$ cat config.mk
export PLATFORM = ihp-sg13g2
export DESIGN_NAME = vdec_hs_crc_ctrl
export DESIGN_NICKNAME = d
export VERILOG_FILES = /design/src/rtl/vdec_hs_crc_ctrl.sv
export SDC_FILE = /design/constraint.sdc
export NUM_CORES = 1
export LEC_CHECK = 0
export ABC_CLOCK_PERIOD_IN_PS = 2800
export BUFFER_PORTS_ARGS = -buffer_cell sg13g2_buf_2
export CAP_MARGIN = 20
export CORE_ASPECT_RATIO = 1.75
export CORE_UTILIZATION = 28
export DETAILED_ROUTE_END_ITERATION = 7
export PLACE_DENSITY = 0.55
export SLEW_MARGIN = 20
export SYNTH_ARGS = -nofsm -noshare
export SYNTH_HDL_FRONTEND = slang
export SYNTH_SLANG_ARGS = --single-unit
export TNS_END_PERCENT = 30
$ cat constraint.sdc
create_clock -name clk -period 2.8 [get_ports clk]
set_input_delay 0.28 -clock clk [delete_from_list [all_inputs] [get_ports clk]]
set_output_delay 0.28 -clock clk [all_outputs]
set_load 0.05 [all_outputs]
$ cat src/rtl/vdec_hs_crc_ctrl.sv
// rtl/vdec_hs_crc_ctrl.sv - serial HS CRC16 check sequencer after the Viterbi decoder
//
// Accepts a block descriptor, runs each decoded payload bit through the CRC16
// (x^16+x^12+x^5+1) next-state function, then compares the 16 received parity
// bits, MSB first, against the computed remainder.
//
// Optional feature macro: VDEC_HS_UEID_MASK_EN (UE-identity masking of the parity bits).
//
// Ports:
//   clk        core clock
//   rst_n      synchronous active-low reset
//   blk_start  one-cycle pulse, latches blk_len (and ue_id) and starts a block
//   blk_len    payload bit count, parity excluded
//   ue_id      UE identity for parity masking (VDEC_HS_UEID_MASK_EN only)
//   bit_vld    decoded bit valid
//   bit_in     decoded bit: payload first, then parity MSB first
//   busy       block in progress (DATA or PAR)
//   crc_done   one-cycle end-of-block pulse
//   crc_ok     check result, held until the next blk_start
//   crc_val    computed remainder, held

module vdec_hs_crc_ctrl #(
    parameter int LEN_W = 13
) (
    input  logic             clk,
    input  logic             rst_n,
    input  logic             blk_start,
    input  logic [LEN_W-1:0] blk_len,
`ifdef VDEC_HS_UEID_MASK_EN
    input  logic [15:0]      ue_id,
`endif
    input  logic             bit_vld,
    input  logic             bit_in,
    output logic             busy,
    output logic             crc_done,
    output logic             crc_ok,
    output logic [15:0]      crc_val
);

    typedef enum logic [1:0] {
        IDLE = 2'd0,
        DATA = 2'd1,
        PAR  = 2'd2,
        DONE = 2'd3
    } state_t;

    localparam logic [LEN_W-1:0] PAR_BITS = LEN_W'(16);
    localparam logic [LEN_W-1:0] ONE      = LEN_W'(1);

    state_t           state;
    state_t           state_nxt;
    logic [LEN_W-1:0] cnt;
    logic [15:0]      crc_reg;
    logic [15:0]      crc_hold;
    logic [15:0]      crc_val_q;
    logic             crc_ok_q;
    logic             mis;
    logic             last_cnt;
    logic             exp_bit;
    logic             par_err;
    logic [15:0]      crc_data_nxt;
    state_t           start_state;

`ifdef VDEC_HS_UEID_MASK_EN
    // Shifted left alongside crc_reg so bit 15 always lines up with parity bit k.
    logic [15:0]      ue_q;
`endif

    // Division-form LFSR: the incoming bit enters bit 0, bit 15 feeds back
    // into the polynomial taps.
    function automatic logic [15:0] crc_next(input logic [15:0] c, input logic b);
        return {c[14:0], b} ^ (c[15] ? 16'h1021 : 16'h0000);
    endfunction

    assign crc_data_nxt = crc_next(crc_reg, bit_in);
    assign last_cnt     = (cnt == ONE);
    assign start_state  = (blk_len == '0) ? PAR : DATA;

`ifdef VDEC_HS_UEID_MASK_EN
    assign exp_bit = crc_reg[15] ^ ue_q[15];
`else
    assign exp_bit = crc_reg[15];
`endif
    assign par_err = bit_in ^ exp_bit;

    always_ff @(posedge clk) begin
        if (!rst_n) begin
            state <= IDLE;
        end else begin
            state <= state_nxt;
        end
    end

    // blk_start restarts from any state, aborting an in-flight block silently.
    always_comb begin
        state_nxt = state;
        if (blk_start) begin
            state_nxt = start_state;
        end else begin
            case (state)
                IDLE: state_nxt = IDLE;
                DATA: if (bit_vld && last_cnt) state_nxt = PAR;
                PAR:  if (bit_vld && last_cnt) state_nxt = DONE;
                DONE: state_nxt = IDLE;
                default: state_nxt = IDLE;
            endcase
        end
    end

    always_ff @(posedge clk) begin
        if (!rst_n) begin
            cnt       <= '0;
            crc_reg   <= 16'h0000;
            crc_hold  <= 16'h0000;
            crc_val_q <= 16'h0000;
            crc_ok_q  <= 1'b0;
            mis       <= 1'b0;
`ifdef VDEC_HS_UEID_MASK_EN
            ue_q      <= 16'h0000;
`endif
        end else if (blk_start) begin
            // An empty payload goes straight to PAR, so the parity count is loaded directly.
            cnt      <= (blk_len == '0) ? PAR_BITS : blk_len;
            crc_reg  <= 16'h0000;
            crc_hold <= 16'h0000;
            mis      <= 1'b0;
            crc_ok_q <= 1'b0;
`ifdef VDEC_HS_UEID_MASK_EN
            ue_q     <= ue_id;
`endif
        end else if (bit_vld) begin
            case (state)
                DATA: begin
                    crc_reg  <= crc_data_nxt;
                    crc_hold <= crc_data_nxt;
                    cnt      <= last_cnt ? PAR_BITS : (cnt - ONE);
                end
                PAR: begin
                    mis     <= mis | par_err;
                    crc_reg <= {crc_reg[14:0], 1'b0};
`ifdef VDEC_HS_UEID_MASK_EN
                    ue_q    <= {ue_q[14:0], 1'b0};
`endif
                    cnt     <= cnt - ONE;
                    if (last_cnt) begin
                        // Include the final bit's mismatch, which mis has not absorbed yet.
                        crc_ok_q  <= ~(mis | par_err);
                        crc_val_q <= crc_hold;
                    end
                end
                default: ;
            endcase
        end
    end

    assign busy     = (state == DATA) || (state == PAR);
    assign crc_done = (state == DONE);
    assign crc_ok   = crc_ok_q;
    assign crc_val  = crc_val_q;

endmodule

$ cat ihp-sg13g2_excerpts/config.mk
# Excerpt of ihp-sg13g2/config.mk
# The design's config.mk overrides what is set with ?=.
export DONT_USE_CELLS += \
sg13g2_lgcp_1 \
sg13g2_sighold \
sg13g2_slgcp_1 \
sg13g2_dfrbp_2
export CORE_MARGIN ?= 17.5
export PLACE_DENSITY ?= 0.65
export MIN_ROUTING_LAYER    ?= Metal2
export MAX_ROUTING_LAYER    ?= Metal5
$ cat ihp-sg13g2_excerpts/tech.lef
# Excerpt of ihp-sg13g2/lef/sg13g2_tech.lef
LAYER Metal2
  TYPE ROUTING ;
  DIRECTION VERTICAL ;
  PITCH 0.48 ;
  WIDTH 0.20 ;
END Metal2
LAYER Metal3
  TYPE ROUTING ;
  DIRECTION HORIZONTAL ;
  PITCH 0.42 ;
  WIDTH 0.20 ;
END Metal3
LAYER Metal4
  TYPE ROUTING ;
  DIRECTION VERTICAL ;
  PITCH 0.48 ;
  WIDTH 0.20 ;
END Metal4
LAYER Metal5
  TYPE ROUTING ;
  DIRECTION HORIZONTAL ;
  PITCH 0.42 ;
  WIDTH 0.20 ;
END Metal5
# Excerpt of ihp-sg13g2/lef/sg13g2_stdcell.lef
SITE CoreSite
  CLASS CORE ;
  SIZE 0.48 BY 3.78 ;
END CoreSite
$ cat ihp-sg13g2_excerpts/setRC.tcl
# Excerpt of ihp-sg13g2/setRC.tcl
# kohm/um and pF/um, for estimates until the routed wires are extracted.
set_layer_rc -layer Metal2 -resistance 2.53519E-03 -capacitance 1.69121E-04
set_layer_rc -layer Metal3 -resistance 1.54329E-03 -capacitance 1.82832E-04
set_layer_rc -layer Metal4 -resistance 6.31424E-04 -capacitance 1.66454E-04
set_layer_rc -layer Metal5 -resistance 6.84051E-04 -capacitance 8.57431E-05
set_wire_rc -signal -resistance 2.07259E-03 -capacitance 1.73072E-04
set_wire_rc -clock -resistance 2.48603E-03 -capacitance 1.44812E-04
$ cat ihp-sg13g2_excerpts/cells.lib
/* Excerpt of the cell library that the flow read, with its values unchanged. Cells: for some kinds
   of gate, the type with the most total area after synthesis (run 1). Some cells of the worst setup
   path after synthesis (run 1) are included. Delay tables are given for some arcs of that path, cut
   to the rows and columns near its slews and loads. Of an arc's conditions, only those that set its
   delay on the path are kept. Other cells, attributes and tables are omitted. */
/* ihp-sg13g2/lib/sg13g2_stdcell_typ_1p20V_25C.lib */
library (sg13g2_stdcell_typ_1p20V_25C) {
  delay_model : table_lookup;
  capacitive_load_unit (1,pf);
  leakage_power_unit : "1pW";
  time_unit : "1ns";
  voltage_unit : "1V";
  nom_temperature : 25;
  nom_voltage : 1.2;
  operating_conditions (sg13g2_stdcell_typ_1p20V_25C) {
    process : 1;
    temperature : 25;
    voltage : 1.2;
  }
  lu_table_template (TIMING_DELAY_7x7ds1) {
    variable_1 : input_net_transition;
    variable_2 : total_output_net_capacitance;
  }
  cell (sg13g2_a21oi_1) {
    area : 9.072;
    cell_leakage_power : 114.477;
    pin (Y) {
      direction : "output";
      function : "!((A1*A2)+B1)";
      timing () {
        related_pin : "A2";
        timing_sense : negative_unate;
        timing_type : combinational;
        cell_fall (TIMING_DELAY_7x7ds1) {
          index_1 ("0.0186, 0.0966, 0.174");
          index_2 ("0.001, 0.0234");
          values ( \
            "0.0437264, 0.138243", \
            "0.0725252, 0.175583", \
            "0.0914559, 0.207923" \
          );
        }
      }
    }
    pin (A1) {
      direction : "input";
      capacitance : 0.00301392;
    }
    pin (A2) {
      direction : "input";
      capacitance : 0.00304949;
    }
    pin (B1) {
      direction : "input";
      capacitance : 0.00287829;
    }
  }
  cell (sg13g2_and2_1) {
    area : 9.072;
    cell_leakage_power : 137.61;
    pin (X) {
      direction : "output";
      function : "(A*B)";
    }
    pin (A) {
      direction : "input";
      capacitance : 0.00254256;
    }
    pin (B) {
      direction : "input";
      capacitance : 0.00253612;
    }
  }
  cell (sg13g2_dfrbpq_1) {
    area : 48.9888;
    cell_leakage_power : 510.516;
    pin (Q) {
      direction : "output";
      function : "IQ";
      timing () {
        related_pin : "CLK";
        timing_sense : non_unate;
        timing_type : rising_edge;
        cell_rise (TIMING_DELAY_7x7ds1) {
          index_1 ("0.0186, 0.0966");
          index_2 ("0.001, 0.0234");
          values ( \
            "0.156312, 0.221556", \
            "0.193883, 0.259702" \
          );
        }
      }
    }
    pin (CLK) {
      direction : "input";
      capacitance : 0.00276968;
    }
    pin (D) {
      direction : "input";
      capacitance : 0.00141962;
    }
    pin (RESET_B) {
      direction : "input";
      capacitance : 0.00508666;
    }
    ff (IQ,IQN) {
      clear : "RESET_B'";
      clocked_on : "CLK";
      next_state : "D";
    }
  }
  cell (sg13g2_mux2_1) {
    area : 18.144;
    cell_leakage_power : 246.339;
    pin (X) {
      direction : "output";
      function : "(!S*A0)+(S*A1)";
    }
    pin (A0) {
      direction : "input";
      capacitance : 0.00278055;
    }
    pin (A1) {
      direction : "input";
      capacitance : 0.00288461;
    }
    pin (S) {
      direction : "input";
      capacitance : 0.00505031;
    }
  }
  cell (sg13g2_nand2_1) {
    area : 7.2576;
    cell_leakage_power : 81.2456;
    pin (Y) {
      direction : "output";
      function : "!(A*B)";
    }
    pin (A) {
      direction : "input";
      capacitance : 0.00288593;
    }
    pin (B) {
      direction : "input";
      capacitance : 0.00297812;
    }
  }
  cell (sg13g2_nand4_1) {
    area : 10.8864;
    pin (Y) {
      direction : "output";
      function : "!(A*B*C*D)";
      timing () {
        related_pin : "A";
        timing_sense : negative_unate;
        timing_type : combinational;
        cell_fall (TIMING_DELAY_7x7ds1) {
          index_1 ("0.3294, 0.6408");
          index_2 ("0.001, 0.0234");
          values ( \
            "0.128065, 0.362824", \
            "0.166688, 0.458366" \
          );
        }
      }
    }
    pin (A) {
      direction : "input";
      capacitance : 0.00287103;
    }
    pin (B) {
      direction : "input";
      capacitance : 0.00301034;
    }
    pin (C) {
      direction : "input";
      capacitance : 0.00302907;
    }
    pin (D) {
      direction : "input";
      capacitance : 0.00299934;
    }
  }
  cell (sg13g2_xnor2_1) {
    area : 14.5152;
    pin (Y) {
      direction : "output";
      function : "!(A^B)";
      timing () {
        related_pin : "B";
        timing_sense : positive_unate;
        timing_type : combinational;
        when : "A";
        cell_rise (TIMING_DELAY_7x7ds1) {
          index_1 ("0.174, 0.3294");
          index_2 ("0.001, 0.0234, 0.039");
          values ( \
            "0.121679, 0.190904, 0.234317", \
            "0.151833, 0.223555, 0.266759" \
          );
        }
      }
    }
    pin (A) {
      direction : "input";
      capacitance : 0.00562179;
    }
    pin (B) {
      direction : "input";
      capacitance : 0.00508831;
    }
  }
}
; Cells and area after synthesis (run 1), for the excerpt's cell types
[synth_cell_usage]
columns = cell, count, total_area_um2
row1 = dfrbpq_1, 65, 3184.3
row2 = nand2_1, 64, 464.5
row3 = a21oi_1, 44, 399.2
row4 = mux2_1, 17, 308.4
row5 = and2_1, 20, 181.4
row6 = xnor2_1, 9, 130.6
row7 = nand4_1, 2, 21.8
row8 = other types (18), 100, 925.3
row9 = total, 321, 5615.6

; Cell delays on the worst setup path before layout (run 1)
; No wires, ideal clock.
[synth_path_start]
path_type = reg2reg
launch_clock_arrival_ns = 0.0000
[synth_path_arcs]
columns = cell, arc, edge_in_out, in_slew_ns, load_cap_pF, cell_delay_ns, out_arrival_ns
row1 = dfrbpq_1, CLK->Q, rise->rise, 0.0000, 0.0159, 0.1907, 0.1907
row2 = xor2_1, A->X, rise->rise, 0.0744, 0.0644, 0.4691, 0.6598
row3 = nand4_1, A->Y, rise->fall, 0.5512, 0.0190, 0.3771, 1.0369
row4 = nor4_1, D->Y, fall->rise, 0.3187, 0.0051, 0.1966, 1.2335
row5 = xnor2_1, B->Y, rise->rise, 0.1853, 0.0031, 0.1304, 1.3639
row6 = a21oi_1, A2->Y, rise->fall, 0.0836, 0.0014, 0.0697, 1.4336
[synth_capture]
t_arrival_ns = 1.4336
required_time_ns = 2.6716
setup_slack_ns = 1.2381

==> results of run 1 <==
through the flow:
| stage | setup WS [ps] | util [%] | cells |
|---|---|---|---|
| after floorplan | 1238 | - | 385 |
| after global placement | 1343 | 32.60 | 426 |
| after detailed placement | 1312 | 32.60 | 426 |
| after CTS | 1299 | 36.81 | 458 |
| after global routing | 1154 | 36.81 | 458 |
| final | 1351 | 36.81 | 458 |
power by group:
| part | switching [mW] | internal (mW) | total, mW |
|---|---|---|---|
| registers | 0.0134 | 1.28 | 1.29 |
| clock network | 0.339 | 0.869 | 1.21 |
| logic | 0.0658 | 0.0360 | 0.102 |
worst max-delay path by stage:
stage,end,slack [ps],cells past startpoint
final,crc_val[11]$_SDFFE_PN0P_,1350,6
after global routing,crc_val[11]$_SDFFE_PN0P_,1150,6
after CTS,crc_val[11]$_SDFFE_PN0P_,1300,6
after detailed placement,crc_val[11]$_SDFFE_PN0P_,1310,6
after global placement,crc_val[9]$_SDFFE_PN0P_,1340,6
after floorplan,cnt[10]$_SDFFE_PN0P_,1240,5
layout make-up:
cell class	count	area, µm²
clock inverters	15	81.65
repair buffers	58	486.3
clock buffers	17	749.3
flip-flops and latches	65	3184
inverters	6	32.66
fillers	1277	12470
tie cells	65	471.7
multi-input cells	232	2259
kinds of logic after synthesis:
| family | share of synthesized area (%) |
|---|---|
| simple gates | 20.10 |
| flops | 56.70 |
| compound gates | 9.984 |
| buf+inv | 2.940 |
| xor+xnor | 4.653 |
| mux | 5.493 |
| other cells | 0.1292 |
layout by cell type, fill, tap and decap left out:
cell      count
mux2_1       17
nand2_1      64
xor2_1        9
or2_1         1
buf_16       16
xnor2_1       9
a21oi_1      44
dfrbpq_1     65
buf_2        36
nand3b_1      1
nand2b_1      1
inv_1        21
buf_8         1
or4_1         1
nor3_1       12
or3_1         2
tiehi        65
and2_1       20
nor4_1        9
a21o_1        2
nand3_1       5
nor2b_1       4
buf_1        22
nor2_1       14
nand4_1       2
o21ai_1      15
tightest hold or removal path, cell delays in order:
cell,delay [ps]
buf_2,60
o21ai_1,90
a21oi_1,30
routing by layer:
layer	wire length (µm)	vias up	GRT usage (%)
Metal1	-	1332	-
Metal4	145	0	0
Metal3	3578	32	5.980
Metal2	5467	971	11.55
Metal5	0	-	0
==> results.tsv, run 1 <==
stage	metric	value	unit
run_status	status	finished with violations	
run_status	failing checks	fanout limit	
min_path	Hold Path Class	in2reg	
clock_network	CTS Buf Count	17	
global_routing	global-route wire length before repair	14600	µm
setup_path	RR Endpoint	crc_val[11]$_SDFFE_PN0P_	
setup_path	CP endpoint kind	flop	
pwr	P_leak	812.8	nW
detailed_routing	drt total wl	9191	µm
setup_path	r2r startpoint	cnt[1]$_SDFFE_PN0P_	
flow_run	max-cap violations	0	
global_routing	initial antenna violation count	0	
sta	Layout Skew	8.066	ps
setup_path	CP peak stage delay	230	ps
setup_path	R2R setup slack	1350	ps
clock_network	# hold bufs at CTS	0	
min_path	hold endpoint	cnt[6]$_SDFFE_PN0P_	
final_layout	area grow syn2layout	29.37	%
placement	GPL Wtd Cong	0.5305	
detailed_routing	drt first-iter violations	94	
placement	Final HPWL DP	7253	µm
setup_path	Buf/Inv on CP	1	
detailed_routing	DR WL/cell	20.07	µm
sta	TNS Setup	0	ps
synthesis	Ys Warns	1	
placement	# port buffers	36	
floorplanning	Die W	142.1	µm
detailed_routing	DRC	0	
setup_path	CP Max Fanout	8	
detailed_routing	ANT nets after route	0	
sta	Fin. Hold Viols	0	
final_layout	NumNets Final	463	
floorplanning	IO Pins	37	
clock_network	worst skew pair latency	290	ps
floorplanning	TAP cells	0	
min_path	Hold Crit Depth	3	
setup_path	crit path from	cnt[1]$_SDFFE_PN0P_	
synthesis	most instantiated library cell after synthesis	dfrbpq_1	
floorplanning	Die Height	222.3	µm
detailed_routing	1st-pass router iterations	4	
setup_path	Crit Path Class	reg2reg	
detailed_routing	vias per cell	5.098	
clock_network	CTS tree	built	
sta	Tmin final	1449	ps
clock_network	Root Buffer	buf_8	
floorplanning	initial core utilization	28.45	%
setup_path	Worst EP required	2970	ps
setup_path	number of cells on the worst reg-to-reg path	6	
clock_network	H-tree depth	4	
clock_network	CTS resizes	0	
final_layout	Finished Cell Area	7265	µm²
floorplanning	# rows	49	
global_routing	largest net degree at the start of global routing	17	
global_routing	vias in the first global route	2403	
sta	hold_ws	205.9	ps
synthesis	Post-synth top flop	dfrbpq_1	
pwr	PD cells	358.3	nW/µm²
clock_network	Clock transition at path regs	30	ps
synthesis	Synth Register Bits	65	
synthesis	share of the synthesized area in the top cell type	56.70	%
setup_path	crit path launch type	flop	
synthesis	ranking of synthesized cells by area	dfrbpq_1, nand2_1, a21oi_1, mux2_1, and2_1	
sta	max-fanout violation count	1	
sta	Relative slew margins	86.60	%
sta	Max Slew Vio Count	0	
detailed_routing	DR vias	2335	
synthesis	Post-Syn Area	5616	µm²
floorplanning	Core Region	19740	µm²
final_layout	Diodes inserted	0	
placement	area of placed instances	6434	µm²
clock_network	Clock Tree Buf Depth	2	
setup_path	worst-path cell chain	nor4_1 > nor2b_1 > nand4_1 > buf_1 > mux2_1 > and2_1	
pwr	total power	2.603	mW
setup_path	crit-path leading delay family	simple AND/OR/NAND/NOR gates	
final_layout	share of cells above drive strength 1	11.57	%
global_routing	total track usage	4.231	%
min_path	hold path start	blk_len[6]	
sta	worst slew pin tran	335.9	ps
sta	period utilization	51.76	%
synthesis	post-synth top area cell	dfrbpq_1	
setup_path	crit path DAT	1620	ps
synthesis	Avg Cell Area, Syn	17.49	µm²
floorplanning	overall die area	31580	µm²
clock_network	Post-CTS Setup Inserts	0	
pwr	VDD IR max	4236	µV
sta	setup violators final	0	
setup_path	CP max stage cell	dfrbpq_1	
clock_network	clock tree sinks	65	
synthesis	Seq/Total Area, Yosys	56.70	%
synthesis	list of most frequent post-synthesis cells	dfrbpq_1, nand2_1, a21oi_1, and2_1, mux2_1	
sta	fmax	0.6899	GHz
synthesis	count of cell types in the netlist	25	
sta	unrepaired setup endpoints after global routing	no	
global_routing	Remaining Overflow, GRT	0	
synthesis	Cells after Synth	321	
No activity file was read; power rests on OpenSTA's default activity.
==> inputs of run 2 (changes only) <==
--- a/config.mk
+++ b/config.mk
@@ -5,7 +5,7 @@
 export SDC_FILE = /design/constraint.sdc
 export NUM_CORES = 1
 export LEC_CHECK = 0
-export ABC_CLOCK_PERIOD_IN_PS = 2800
+export ABC_CLOCK_PERIOD_IN_PS = 1400
 export BUFFER_PORTS_ARGS = -buffer_cell sg13g2_buf_2
 export CAP_MARGIN = 20
 export CORE_ASPECT_RATIO = 1.75
==> constraint.sdc (replaced) <==
create_clock -name clk -period 1.4 [get_ports clk]
set_input_delay 0.14 -clock clk [delete_from_list [all_inputs] [get_ports clk]]
set_output_delay 0.14 -clock clk [all_outputs]
set_load 0.05 [all_outputs]
==> results.tsv, run 2 (synthesized netlist as in run 1, its figures left out) <==
stage	metric	value	unit	change
sta	setup violators final	0		unchanged
detailed_routing	ANT nets after route	0		unchanged
detailed_routing	vias per cell	5.049		-0.96%
global_routing	initial antenna violation count	0		unchanged
sta	fmax	0.7949	GHz	+15%
clock_network	H-tree depth	4		unchanged
sta	Fin. Hold Viols	0		unchanged
placement	GPL Wtd Cong	0.5289		-0.30%
final_layout	Fillers	1292		+1.2%
placement	Final HPWL DP	7618	µm	+5.0%
final_layout	commonest non-fill, non-tap cell in the layout	tiehi		
detailed_routing	drt total wl	9678	µm	+5.3%
clock_network	Clock transition at path regs	30	ps	about the same
floorplanning	Die Height	222.3	µm	unchanged
pwr	VDD IR max	4982	µV	+18%
floorplanning	overall die area	31580	µm²	unchanged
clock_network	CTS Buf Count	17		unchanged
floorplanning	TAP cells	0		unchanged
setup_path	crit path launch type	flop		
final_layout	area grow syn2layout	30.76	%	
clock_network	Root Buffer	buf_8		
global_routing	vias in the first global route	2486		+3.5%
setup_path	crit path DAT	1440	ps	-180 ps
run_status	failing checks	fanout limit		
sta	Tmin final	1258	ps	-191.4 ps
global_routing	largest net degree at the start of global routing	17		unchanged
sta	max-fanout violation count	1		unchanged
clock_network	CTS tree	built		
pwr	Pint	4.374	mW	+100%
setup_path	crit path from	cnt[7]$_SDFFE_PN0P_		
sta	Max Slew Vio Count	0		unchanged
floorplanning	Core Region	19740	µm²	unchanged
pwr	PD cells	711.2	nW/µm²	+99%
clock_network	worst skew pair latency	290	ps	about the same
sta	worst slew pin tran	247.1	ps	-88.84 ps
pwr	Logic pwr share	4.0	%	about the same
flow_run	max-cap violations	0		unchanged
detailed_routing	drt first-iter violations	98		+4.3%
detailed_routing	1st-pass router iterations	4		unchanged
pwr	Clk pwr share	46.4	%	about the same
min_path	Hold Path Class	in2reg		
placement	area of placed instances	6486	µm²	+0.82%
detailed_routing	DR vias	2348		+0.56%
global_routing	Remaining Overflow, GRT	0		unchanged
setup_path	Crit Path Class	reg2reg		
floorplanning	initial core utilization	28.45	%	unchanged
sta	period utilization	89.85	%	+38 points
sta	unrepaired setup endpoints after global routing	no		
final_layout	share of cells above drive strength 1	12.90	%	+1.3 points
final_layout	most frequent cells in the layout	tiehi, nand2_1, dfrbpq_1, a21oi_1, buf_2		
sta	Relative slew margins	90.15	%	+3.5 points
final_layout	Diodes inserted	0		unchanged
min_path	hold path start	blk_len[6]		
global_routing	total track usage	4.580	%	+0.35 points
pwr	P_leak	805.9	nW	-0.86%
pwr	sequential share of power	49.6	%	about the same
clock_network	clock tree sinks	65		unchanged
detailed_routing	DR WL/cell	20.81	µm	+3.7%
final_layout	FF/Latch Area	3188	µm²	+0.11%
placement	# port buffers	36		unchanged
pwr	switching power	0.8477	mW	+100%
detailed_routing	DRC	0		unchanged
floorplanning	IO Pins	37		unchanged
floorplanning	Die W	142.1	µm	unchanged
setup_path	CP endpoint kind	flop		
final_layout	Finished Cell Area	7343	µm²	+1.1%
sta	hold_ws	68.47	ps	-137.4 ps
final_layout	area of the multi-input gates	2270	µm²	+0.48%
sta	Layout Skew	5.552	ps	-2.513 ps
pwr	Net Sw Frac	16.23	%	+0.18 points
final_layout	NumNets Final	470		+1.5%
setup_path	r2r startpoint	cnt[7]$_SDFFE_PN0P_		
pwr	total power	5.222	mW	+100%
global_routing	global-route wire length before repair	15600	µm	+6.9%
run_status	status	finished with violations		
setup_path	CP Max Fanout	8		unchanged
setup_path	Worst EP required	1580	ps	-1390 ps
clock_network	Clock Tree Buf Depth	2		unchanged
floorplanning	# rows	49		unchanged
## run 2: changes by cell type in the layout (fill, tap and decap cells not counted)
| cell | before | now |
|---|---|---|
| buf_1 | 22 | 25 |
| buf_2 | 36 | 39 |
| nor4_2 | 0 | 1 |
| dfrbpq_2 | 0 | 2 |
| dfrbpq_1 | 65 | 63 |
| buf_4 | 0 | 1 |
| nor4_1 | 9 | 8 |
## run 2: per-layer routing
metal	global-route usage (%)	wire, µm	vias to the layer above
Metal2	12.68	5719	966
Metal5	0	0	-
Metal3	6.332	3730	36
Metal1	-	-	1346
Metal4	0	228	0
## run 2: timing repair
action / 4_1_cts / 5_1_grt
endpoints found under the setup margin: 0 / 7
setup buffers: 0 / 1
hold buffers: 0 / 0
resized for setup: 0 / 1
## run 2: worst paths after layout
kind	end	depth (start not counted)	slack, ps
setup / recovery	crc_val[13]$_SDFFE_PN0P_	6	140
hold / removal	cnt[6]$_SDFFE_PN0P_	3	70
setup reg to reg	crc_val[13]$_SDFFE_PN0P_	6	140
hold reg to reg	mis$_SDFFE_PP0P_	2	290
## run 2: power groups by stage
| stage | clock network (mW) | registers (mW) | logic [mW] |
|---|---|---|---|
| 4_1_cts | 2.48 | 2.59 | 0.209 |
| 3_5_place_dp | 0 | 2.61 | 0.207 |
| 6_report | 2.42 | 2.59 | 0.211 |
| 5_1_grt | 2.56 | 2.59 | 0.239 |
| 2_1_floorplan | 0 | 2.60 | 0.142 |
| 3_3_place_gp | 0 | 2.61 | 0.206 |
## run 2: through the flow
stage	cells	util [%]	setup slack, ps	setup TNS [ps]
after CTS	464	37.07	83.45	0
final	465	37.20	142.0	0
after global placement	432	32.86	97.37	0
after floorplan	385	-	-143.2	-545.9
after global routing	465	37.20	34.90	0
after detailed placement	432	32.86	76.35	0
## run 2: layout make-up
cell class                      count  area share, %
Sequential cell                    65          43.41
Multi-Input combinational cell    232          30.91
Tie cell                           65          6.425
Inverter                            6         0.4448
Clock inverter                     15          1.112
Clock buffer                       17          10.21
Timing Repair Buffer               65          7.487
## run 2: worst max-delay path: stages, from the launching register on
cell and delay [ps]:
dfrbpq_1 250, nor4_1 240, nand4_1 170, buf_2 120, buf_2 140, mux2_1 150, and2_1 80
==> inputs of run 3 (changes only) <==
==> constraint.sdc (replaced) <==
create_clock -name clk -period 1.4 [get_ports clk]
set_input_delay 0 -clock clk [delete_from_list [all_inputs] [get_ports clk]]
set_output_delay 0 -clock clk [all_outputs]
set_load 0.05 [all_outputs]
==> results.tsv, run 3 (synthesized netlist as in run 1, its figures left out) <==
stage	metric	value	unit	change
pwr	Net Sw Frac	16.22	%	about the same
clock_network	Post-CTS Setup Inserts	0		unchanged
final_layout	share of cells above drive strength 1	12.32	%	-0.59 points
clock_network	CTS tree	built		
detailed_routing	ANT nets after route	0		unchanged
sta	Max Slew Vio Count	0		unchanged
global_routing	Global Route Metal3 Usage	5.958	%	-0.37 points
final_layout	NumNets Final	484		+3.0%
sta	TNS Setup	0	ps	unchanged
sta	Layout Skew	4.489	ps	-1.063 ps
clock_network	worst skew pair latency	290	ps	about the same
global_routing	GR Util Metal2	13.22	%	+0.54 points
global_routing	GRT Metal4 Usage	0	%	unchanged
final_layout	Diodes inserted	0		unchanged
setup_path	crit path launch type	flop		
sta	setup violators final	0		unchanged
clock_network	Clock Tree Buf Depth	2		unchanged
placement	GPL Wtd Cong	0.5230		-1.1%
run_status	failing checks	fanout limit		
sta	worst slew pin tran	384.4	ps	+137.3 ps
floorplanning	IO Pins	37		unchanged
global_routing	initial antenna violation count	0		unchanged
final_layout	commonest non-fill, non-tap cell in the layout	tiehi		
clock_network	clock tree sinks	65		unchanged
final_layout	area of the multi-input gates	2281	µm²	+0.48%
pwr	switching power	0.8512	mW	+0.41%
sta	Tmin final	1312	ps	+54.01 ps
detailed_routing	DR WL/cell	20.48	µm	-1.6%
detailed_routing	DR vias	2364		+0.68%
placement	Final HPWL DP	7676	µm	+0.75%
setup_path	CP endpoint kind	flop		
sta	max-fanout violation count	1		unchanged
pwr	Logic pwr share	4.5	%	+0.5 points
placement	# port buffers	36		unchanged
clock_network	H-tree depth	4		unchanged
min_path	Hold Path Class	in2reg		
final_layout	most frequent cells in the layout	tiehi, nand2_1, dfrbpq_1, a21oi_1, buf_2		
floorplanning	TAP cells	0		unchanged
global_routing	vias in the first global route	2469		-0.68%
setup_path	Crit Path Class	reg2reg		
global_routing	Remaining Overflow, GRT	0		unchanged
floorplanning	# rows	49		unchanged
detailed_routing	DRC	0		unchanged
setup_path	Worst EP required	1560	ps	-20 ps
sta	Relative slew margins	84.67	%	-5.5 points
pwr	Clk pwr share	46.2	%	-0.2 points
floorplanning	overall die area	31580	µm²	unchanged
clock_network	CTS Buf Count	17		unchanged
flow_run	max-cap violations	0		unchanged
detailed_routing	1st-pass router iterations	4		unchanged
pwr	Pint	4.396	mW	+0.52%
pwr	PD cells	691.3	nW/µm²	-2.8%
final_layout	FF/Latch Area	3188	µm²	unchanged
floorplanning	Core Region	19740	µm²	unchanged
sta	unrepaired setup endpoints after global routing	no		
final_layout	Fillers	1286		-0.46%
run_status	status	finished with violations		
detailed_routing	drt first-iter violations	125		+28%
pwr	sequential share of power	49.3	%	-0.3 points
sta	Fin. Hold Viols	0		unchanged
global_routing	largest net degree at the start of global routing	17		unchanged
floorplanning	Die W	142.1	µm	unchanged
global_routing	total track usage	4.593	%	+0.013 points
detailed_routing	drt total wl	9812	µm	+1.4%
pwr	VDD IR max	7686	µV	+54%
pwr	P_leak	792.5	nW	-1.7%
global_routing	GR peak layer	Metal2		
setup_path	CP Max Fanout	5		-3
setup_path	crit path DAT	1480	ps	+40 ps
detailed_routing	vias per cell	4.935		-2.3%
global_routing	global-route wire length before repair	15540	µm	-0.37%
clock_network	Root Buffer	buf_8		
sta	period utilization	93.71	%	+3.9 points
clock_network	Clock transition at path regs	30	ps	about the same
floorplanning	Die Height	222.3	µm	unchanged
final_layout	area grow syn2layout	35.19	%	
final_layout	utilization after layout	38.46	%	+1.3 points
floorplanning	initial core utilization	28.45	%	unchanged
sta	fmax	0.7622	GHz	-4.1%
[run 3: cell types whose count changed in the layout (fill, tap and decap cells not counted)]
cell and delta:
dlygate4sd3_1 +16, buf_2 -1, buf_4 -1, nor4_1 -1, nor4_2 +1
[run 3: worst paths after layout]
kind	from	endpoint	slack (ps)	cells past startpoint
setup / recovery	cnt[4]$_SDFFE_PN0P_	cnt[10]$_SDFFE_PN0P_	90	5
hold / removal	blk_len[7]	state[1]$_SDFFE_PN0P_	80	6
setup reg to reg	cnt[4]$_SDFFE_PN0P_	cnt[10]$_SDFFE_PN0P_	90	5
hold reg to reg	crc_hold[7]$_SDFFE_PP0P_	crc_hold[7]$_SDFFE_PP0P_	300	2
[run 3: critical path: stages, from the launching register on]
cell and delay [ps]:
dfrbpq_1 210, nor3_1 160, nand4_1 380, nor4_1 210, xnor2_1 140, a21oi_1 90
[run 3: layout make-up]
type                    count  area share, %
flip-flops and latches     65          41.99
tie cells                  65          6.214
inverters                   6         0.4302
repair buffers             79          10.37
multi-input cells         232          30.04
clock buffers              17          9.871
clock inverters            15          1.076
[run 3: power groups by stage]
| stage | Sequential, mW | Combinational, mW | Clock [mW] |
|---|---|---|---|
| 3_3_place_gp | 2.61 | 0.205 | 0 |
| 4_1_cts | 2.59 | 0.235 | 2.48 |
| 2_1_floorplan | 2.60 | 0.142 | 0 |
| 5_1_grt | 2.59 | 0.267 | 2.56 |
| 6_report | 2.59 | 0.237 | 2.42 |
| 3_5_place_dp | 2.61 | 0.206 | 0 |
[run 3: what timing repair did]
item                                    CTS  global route
endpoints found under the setup margin    0            16
resized for setup                         0             2
endpoints found under the hold margin    15             0
hold buffers                             16             0
[run 3: through the flow]
step / setup WS (ps) / hold WS (ps) / std cells / cell area (µm²) / power (mW)
finish: 88.02 / 82.64 / 479 / 7591 / 5.248
detailed placement: 85.44 / 184.1 / 431 / 6477 / 2.814
global placement: 101.4 / 180.2 / 431 / 6477 / 2.811
floorplan: -143.2 / 113.9 / 385 / 6084 / 2.739
CTS: 76.61 / 72.80 / 479 / 7570 / 5.299
global route: 6.624 / 98.18 / 479 / 7591 / 5.420
[run 3: per-layer routing]
metal / up-vias / wire (µm)
Metal1: 1378 / -
Metal5: - / 0
Metal3: 17 / 3596
Metal2: 969 / 6099
Metal4: 0 / 115
